### config.mk
export PLATFORM = ihp-sg13g2
export DESIGN_NAME = rr_reg_arbiter_flat
export DESIGN_NICKNAME = d
export VERILOG_FILES = /design/src/rtl/rr_reg_arbiter_if.sv /design/src/rtl/rr_reg_arbiter.sv /design/src/flat_wrapper.sv
export SDC_FILE = /design/constraint.sdc
export NUM_CORES = 1
export LEC_CHECK = 0
export ABC_AREA = 1
export BUFFER_PORTS_ARGS = -buffer_cell sg13g2_buf_1
export CORE_MARGIN = 20
export CORE_UTILIZATION = 45
export DETAILED_ROUTE_END_ITERATION = 8
export PLACE_DENSITY_LB_ADDON = 0.12
export REMOVE_ABC_BUFFERS = 1
export SETUP_SLACK_MARGIN = 0.02
export SLEW_MARGIN = 5
export SYNTH_ARGS = -nofsm -noshare
export SYNTH_HDL_FRONTEND = slang
export SYNTH_SLANG_ARGS = --single-unit
### constraint.sdc
create_clock -name clk -period 1.8 [get_ports clk]
set_input_delay 0.36 -clock clk [delete_from_list [all_inputs] [get_ports clk]]
set_output_delay 0.36 -clock clk [all_outputs]
set_load 0.02 [all_outputs]
### src/rtl/rr_reg_arbiter_if.sv
`default_nettype none
// ============================================================================
// Module      : rr_reg_arbiter_if
// Description : Request/grant and shared-register bus between the producer
//               blocks and the round-robin register arbiter.
// Revision    : 1.0 - initial release
// ============================================================================
interface rr_reg_arbiter_if #(
    parameter int N     = 4,
    parameter int WIDTH = 8
);
    logic [N-1:0]         req;
    logic [N*WIDTH-1:0]   wdata;
    logic [N-1:0]         gnt;
    logic [WIDTH-1:0]     Q;
    logic                 done;
    logic [$clog2(N)-1:0] done_id;
    logic                 busy;

    modport master (
        output req, wdata,
        input  gnt, Q, done, done_id, busy
    );

    modport slave (
        input  req, wdata,
        output gnt, Q, done, done_id, busy
    );
endinterface
`default_nettype wire

### src/rtl/rr_reg_arbiter.sv
`default_nettype none
// ============================================================================
// Module      : rr_reg_arbiter
// Description : Round-robin arbiter sharing one WIDTH-bit register among N
//               requesters; grant one cycle, commit the owner's data the next.
// Revision    : 1.0 - initial release
// ============================================================================
module rr_reg_arbiter #(
    parameter int N     = 4,
    parameter int WIDTH = 8
) (
    input  wire logic        clk,
    input  wire logic        reset,
    rr_reg_arbiter_if.slave  bus
);
    localparam int         c_IDW   = $clog2(N);
    localparam logic [0:0] c_IDLE  = 1'b0;
    localparam logic [0:0] c_GRANT = 1'b1;

    logic [0:0]       r_state;
    logic [0:0]       w_state_nxt;
    logic [c_IDW-1:0] r_ptr;
    logic [c_IDW-1:0] r_owner;
    logic [c_IDW-1:0] r_done_id;
    logic [N-1:0]     r_gnt;
    logic [WIDTH-1:0] r_q;
    logic             r_done;

    logic [2*N-1:0]   w_req2;
    logic [N-1:0]     w_rot;
    logic [c_IDW:0]   w_sum;
    logic [c_IDW-1:0] w_winner;
    logic             w_found;
    logic             w_grant;
    logic             w_commit;
    logic [N-1:0]     w_onehot;
    logic [c_IDW-1:0] w_ptr_nxt;
    logic [WIDTH-1:0] w_wdata_arr [N];

    generate
        for (genvar gi = 0; gi < N; gi++) begin : g_unpack
            assign w_wdata_arr[gi] = bus.wdata[gi*WIDTH +: WIDTH];
        end
    endgenerate

    // Rotate requests so bit 0 is the ptr position; the lowest set bit wins.
    assign w_req2 = {bus.req, bus.req};
    assign w_rot  = N'(w_req2 >> r_ptr);

    always_comb begin
        w_winner = '0;
        w_found  = 1'b0;
        w_sum    = '0;
        for (int k = N - 1; k >= 0; k--) begin
            if (w_rot[k]) begin
                w_found = 1'b1;
                w_sum   = {1'b0, r_ptr} + (c_IDW+1)'(k);
                if (w_sum >= (c_IDW+1)'(N)) begin
                    w_sum = w_sum - (c_IDW+1)'(N);
                end
                w_winner = w_sum[c_IDW-1:0];
            end
        end
    end

    assign w_onehot  = N'(1) << w_winner;
    assign w_ptr_nxt = (r_owner == c_IDW'(N - 1)) ? '0 : r_owner + 1'b1;

    always_comb begin
        w_state_nxt = r_state;
        w_grant     = 1'b0;
        w_commit    = 1'b0;
        case (r_state)
            c_IDLE: begin
                if (w_found) begin
                    w_grant     = 1'b1;
                    w_state_nxt = c_GRANT;
                end
            end
            c_GRANT: begin
                w_commit    = 1'b1;
                w_state_nxt = c_IDLE;
            end
            default: w_state_nxt = c_IDLE;
        endcase
    end

    // The commit is unconditional once granted; wdata is sampled at the commit edge.
    always_ff @(posedge clk) begin
        if (reset) begin
            r_state   <= c_IDLE;
            r_ptr     <= '0;
            r_owner   <= '0;
            r_gnt     <= '0;
            r_q       <= '0;
            r_done    <= 1'b0;
            r_done_id <= '0;
        end else begin
            r_state <= w_state_nxt;
            r_gnt   <= w_grant ? w_onehot : '0;
            r_done  <= w_commit;
            if (w_grant) begin
                r_owner <= w_winner;
            end
            if (w_commit) begin
                r_q       <= w_wdata_arr[r_owner];
                r_done_id <= r_owner;
                r_ptr     <= w_ptr_nxt;
            end
        end
    end

    assign bus.gnt     = r_gnt;
    assign bus.Q       = r_q;
    assign bus.done    = r_done;
    assign bus.done_id = r_done_id;
    assign bus.busy    = (r_state == c_GRANT);
endmodule
`default_nettype wire

### src/flat_wrapper.sv
// flat-port wrapper written by rule: the top's interface ports become plain ports
module rr_reg_arbiter_flat 
#(
    parameter int N     = 4,
    parameter int WIDTH = 8
)
  (clk, reset, bus_req, bus_wdata, bus_gnt, bus_Q, bus_done, bus_done_id, bus_busy);
  rr_reg_arbiter_if #(.N(N), .WIDTH(WIDTH)) bus_i ();
  input  wire logic clk;
  input  wire logic reset;
  input wire logic [$bits(bus_i.req)-1:0] bus_req;
  input wire logic [$bits(bus_i.wdata)-1:0] bus_wdata;
  output wire logic [$bits(bus_i.gnt)-1:0] bus_gnt;
  output wire logic [$bits(bus_i.Q)-1:0] bus_Q;
  output wire logic [$bits(bus_i.done)-1:0] bus_done;
  output wire logic [$bits(bus_i.done_id)-1:0] bus_done_id;
  output wire logic [$bits(bus_i.busy)-1:0] bus_busy;
  assign bus_i.req = bus_req;
  assign bus_i.wdata = bus_wdata;
  assign bus_gnt = bus_i.gnt;
  assign bus_Q = bus_i.Q;
  assign bus_done = bus_i.done;
  assign bus_done_id = bus_i.done_id;
  assign bus_busy = bus_i.busy;
  rr_reg_arbiter #(.N(N), .WIDTH(WIDTH)) u_core (.clk(clk), .reset(reset), .bus(bus_i));
endmodule
==> summary.md <==
| Metric | Value |
|---|---|
| Status | `completed` |
| Max Clock Freq | `0.9018 GHz` |
| Wire length per cell | `21.11 µm` |
| N_taps | `0` |
| Hold-fix buffers, CTS | `0` |
| Antenna violations before repair | `0` |
| Avg Cell Area, Syn | `about 15 µm²` |
| Required time worst endpoint | `around 1.9 ns` |
| Metal4 wire len | `a little under 100 µm` |
| CTS resizes | `0` |
| I/O Pins | `54` |
| Total of max-cap violations | `0` |
| Ys Warns | `1` |
| Setup TNS | `0 ns` |
| Gr ovfl total | `0` |
| Rows | `17` |
| Num CTS Buffers | `5` |
| Worst rel slew slack | `89.67%` |
| IO buf count | `53` |
| Die area | `0.01216 mm²` |
| CTS root buf | `buf_4` |
| Worst-Skew Late Latency | `0.18 ns` |
| Number of synthesized register bits | `20` |
| Avg Vias per Cell | `5.222` |
| Hold WC Path Type | `flop to flop` |
| Sequential cell area | `approximately 980 µm²` |
| WL Metal3 | `slightly above 2 mm` |
| Final setup violating endpoints | `0` |
| Top Metal Used | `Metal4` |
| Filler Cells Inserted | `245` |
| Power Dens Cells | `419.8 mW/mm²` |
| Fraction of layout cells with a size suffix above 1 | `11.74%` |
| CP Capture Type | `flop` |
| Sequential share of the synthesized area | `about 44%` |
| Die Span X | `110.3 µm` |
| CTS Buffer Depth | `2` |
| Fin crit share | `61.61%` |
| Post-DRT Antenna Nets | `0` |
| Worst Setup Start Kind | `flop` |
| Maximum VDD drop | `0.003009 V` |
| GRT Total Usage | `5.860%` |
| Die height | `110.3 µm` |
| Postcts setup bufs | `0` |
| DRT iter0 DRCs | `73` |
| Final hold violation count | `0` |
| Pleak | `117.5 nW` |
| First-pass GRT wire length | `7.754 mm` |
| Antenna cells | `0` |
| Cells after Synth | `~150` |
| Unique masters post-synth | `20` |
| CP Class | `flop to flop` |
| Area delta synth->final | `27.02%` |
| Synthesized cell area | `0.002223 mm²` |
| Via count | `approximately 1200` |
| DRC errors left | `0` |
| Drt first pass iters | `4` |
| Vias in the first global route | `1204` |
| Fin Clk Skew | `0.003821 ns` |
| Tmin final | `1.109 ns` |
| Starting density of the core | `between 40% and 50%` |
| Core ar. | `0.004503 mm²` |
| DP Wirelength | `4.150 mm` |
| Area of the multi-input gates | `0.001089 mm²` |
| Total Wirelength | `4.856 mm` |
| Tightest Pin Transition | `approximately 0.26 ns` |
| Largest net degree at the start of global routing | `9` |
| CTS tree | `done` |
| Max-slew violation count | `0` |
| Final Util | `62.69%` |
| Max-fanout violation count | `0` |
| H-tree depth | `2` |
| Clock sinks | `20` |
| Clock-pin transition on the worst setup and hold timing paths | `0.04 ns` |
| RSZ-0062 raised after global routing | `no` |
| WL Metal2 | `2.722 mm` |
| Worst Path Arrival | `1.17 ns` |
| GP Congestion | `0.5841` |
| Fin nets | `270` |
| Worst-path fanout max | `7` |
final cells by class:
type	instances	area share, %
sequential	20	34.70
clock buffer	5	2.571
tie	20	5.141
inverter	16	3.599
multi-input combinational	109	38.56
timing repair buffer	60	15.42
synthesized netlist by cell type:
cell / number / share of area, %
a21oi_1: 24 / 9.8
a22oi_1: 8 / 3.9
buf_1: 5 / 1.6
buf_2: 1 / 0.41
dfrbpq_1: 20 / 44
inv_1: 14 / 3.4
inv_2: 1 / 0.33
inv_8: 1 / 0.82
mux2_1: 8 / 6.5
nand2_1: 9 / 2.9
nand2_2: 17 / 8.3
nand2b_1: 8 / 3.3
nand3_1: 6 / 2.4
nor2_1: 10 / 3.3
nor2_2: 3 / 1.5
nor3_1: 2 / 0.82
o21ai_1: 12 / 4.9
tiehi: 1 / 0.33
xnor2_1: 1 / 0.65
xor2_1: 1 / 0.65
critical path, stage by stage (launching register included):
cell and delay (ns):
dfrbpq_1 0.34, nand2_2 0.13, nand2_2 0.08, nor2_2 0.04, nand2_2 0.03, nand2_2 0.06
nor2_2 0.08, nand3_1 0.14, nor2_1 0.07
through the flow:
step	instance area (µm²)	hold WS, ns	worst slack (ns)	cells	power, mW
3_3_place_gp	2751	0.3006	0.6661	225	0.9859
2_1_floorplan	2315	0.3358	0.8430	165	0.9037
5_1_grt	2823	0.3595	0.5771	230	1.252
3_5_place_dp	2751	0.3023	0.6228	225	0.9972
4_1_cts	2823	0.3153	0.6690	230	1.196
6_report	2823	0.3190	0.6911	230	1.185
cell families (layout without fill, tap and decap cells):
logic type      after synthesis  in the layout  synth area share, %
simple gates                 55             55                22.53
compound gates               44             44                18.60
buf+inv                      22             81                6.613
flops                        20             20                44.09
mux                           8              8                6.532
xor+xnor                      2              2                1.306
other cells                   1             20               0.3266
state kept, by name (all words and copies together) (netlist names):
signal and count:
u_core.bus.Q 8, u_core.bus.busy 1, u_core.bus.done 1, u_core.bus.done_id 2, u_core.bus.gnt 4, u_core.r_owner 2
u_core.r_ptr 2
cells in the final DEF (no fill, tap or decap), drive strengths merged:
cell,count
a21oi,24
a22oi,8
buf,65
dfrbpq,20
inv,16
mux2,8
nand2,26
nand2b,8
nand3,6
nor2,13
nor3,2
o21ai,12
tiehi,20
xnor2,1
xor2,1
where the power goes:
| part | internal, mW | switching, mW | total, mW |
|---|---|---|---|
| Clock | 0.102 | 0.0936 | 0.196 |
| Combinational | 0.114 | 0.173 | 0.288 |
| Sequential | 0.672 | 0.0304 | 0.702 |
path summary, 6_finish.rpt:
path	startpoint	end	slack [ns]	cells past startpoint
setup / recovery	u_core.r_ptr[0]$_SDFFE_PP0P_	u_core.bus.gnt[3]$_SDFF_PP0_	0.69	8
hold / removal	u_core.bus.done_id[0]$_SDFFE_PP0P_	u_core.bus.done_id[0]$_SDFFE_PP0P_	0.32	2
setup reg to reg	u_core.r_ptr[0]$_SDFFE_PP0P_	u_core.bus.gnt[3]$_SDFF_PP0_	0.69	8
hold reg to reg	u_core.bus.done_id[0]$_SDFFE_PP0P_	u_core.bus.done_id[0]$_SDFFE_PP0P_	0.32	2
per-layer routing:
layer / global-route usage, % / vias up
Metal1: - / 663
Metal3: 8.532 / 27
Metal5: 0 / -
Metal4: 0 / 0
Metal2: 15.87 / 511
Note: power is estimated with default switching activity, not from simulation.
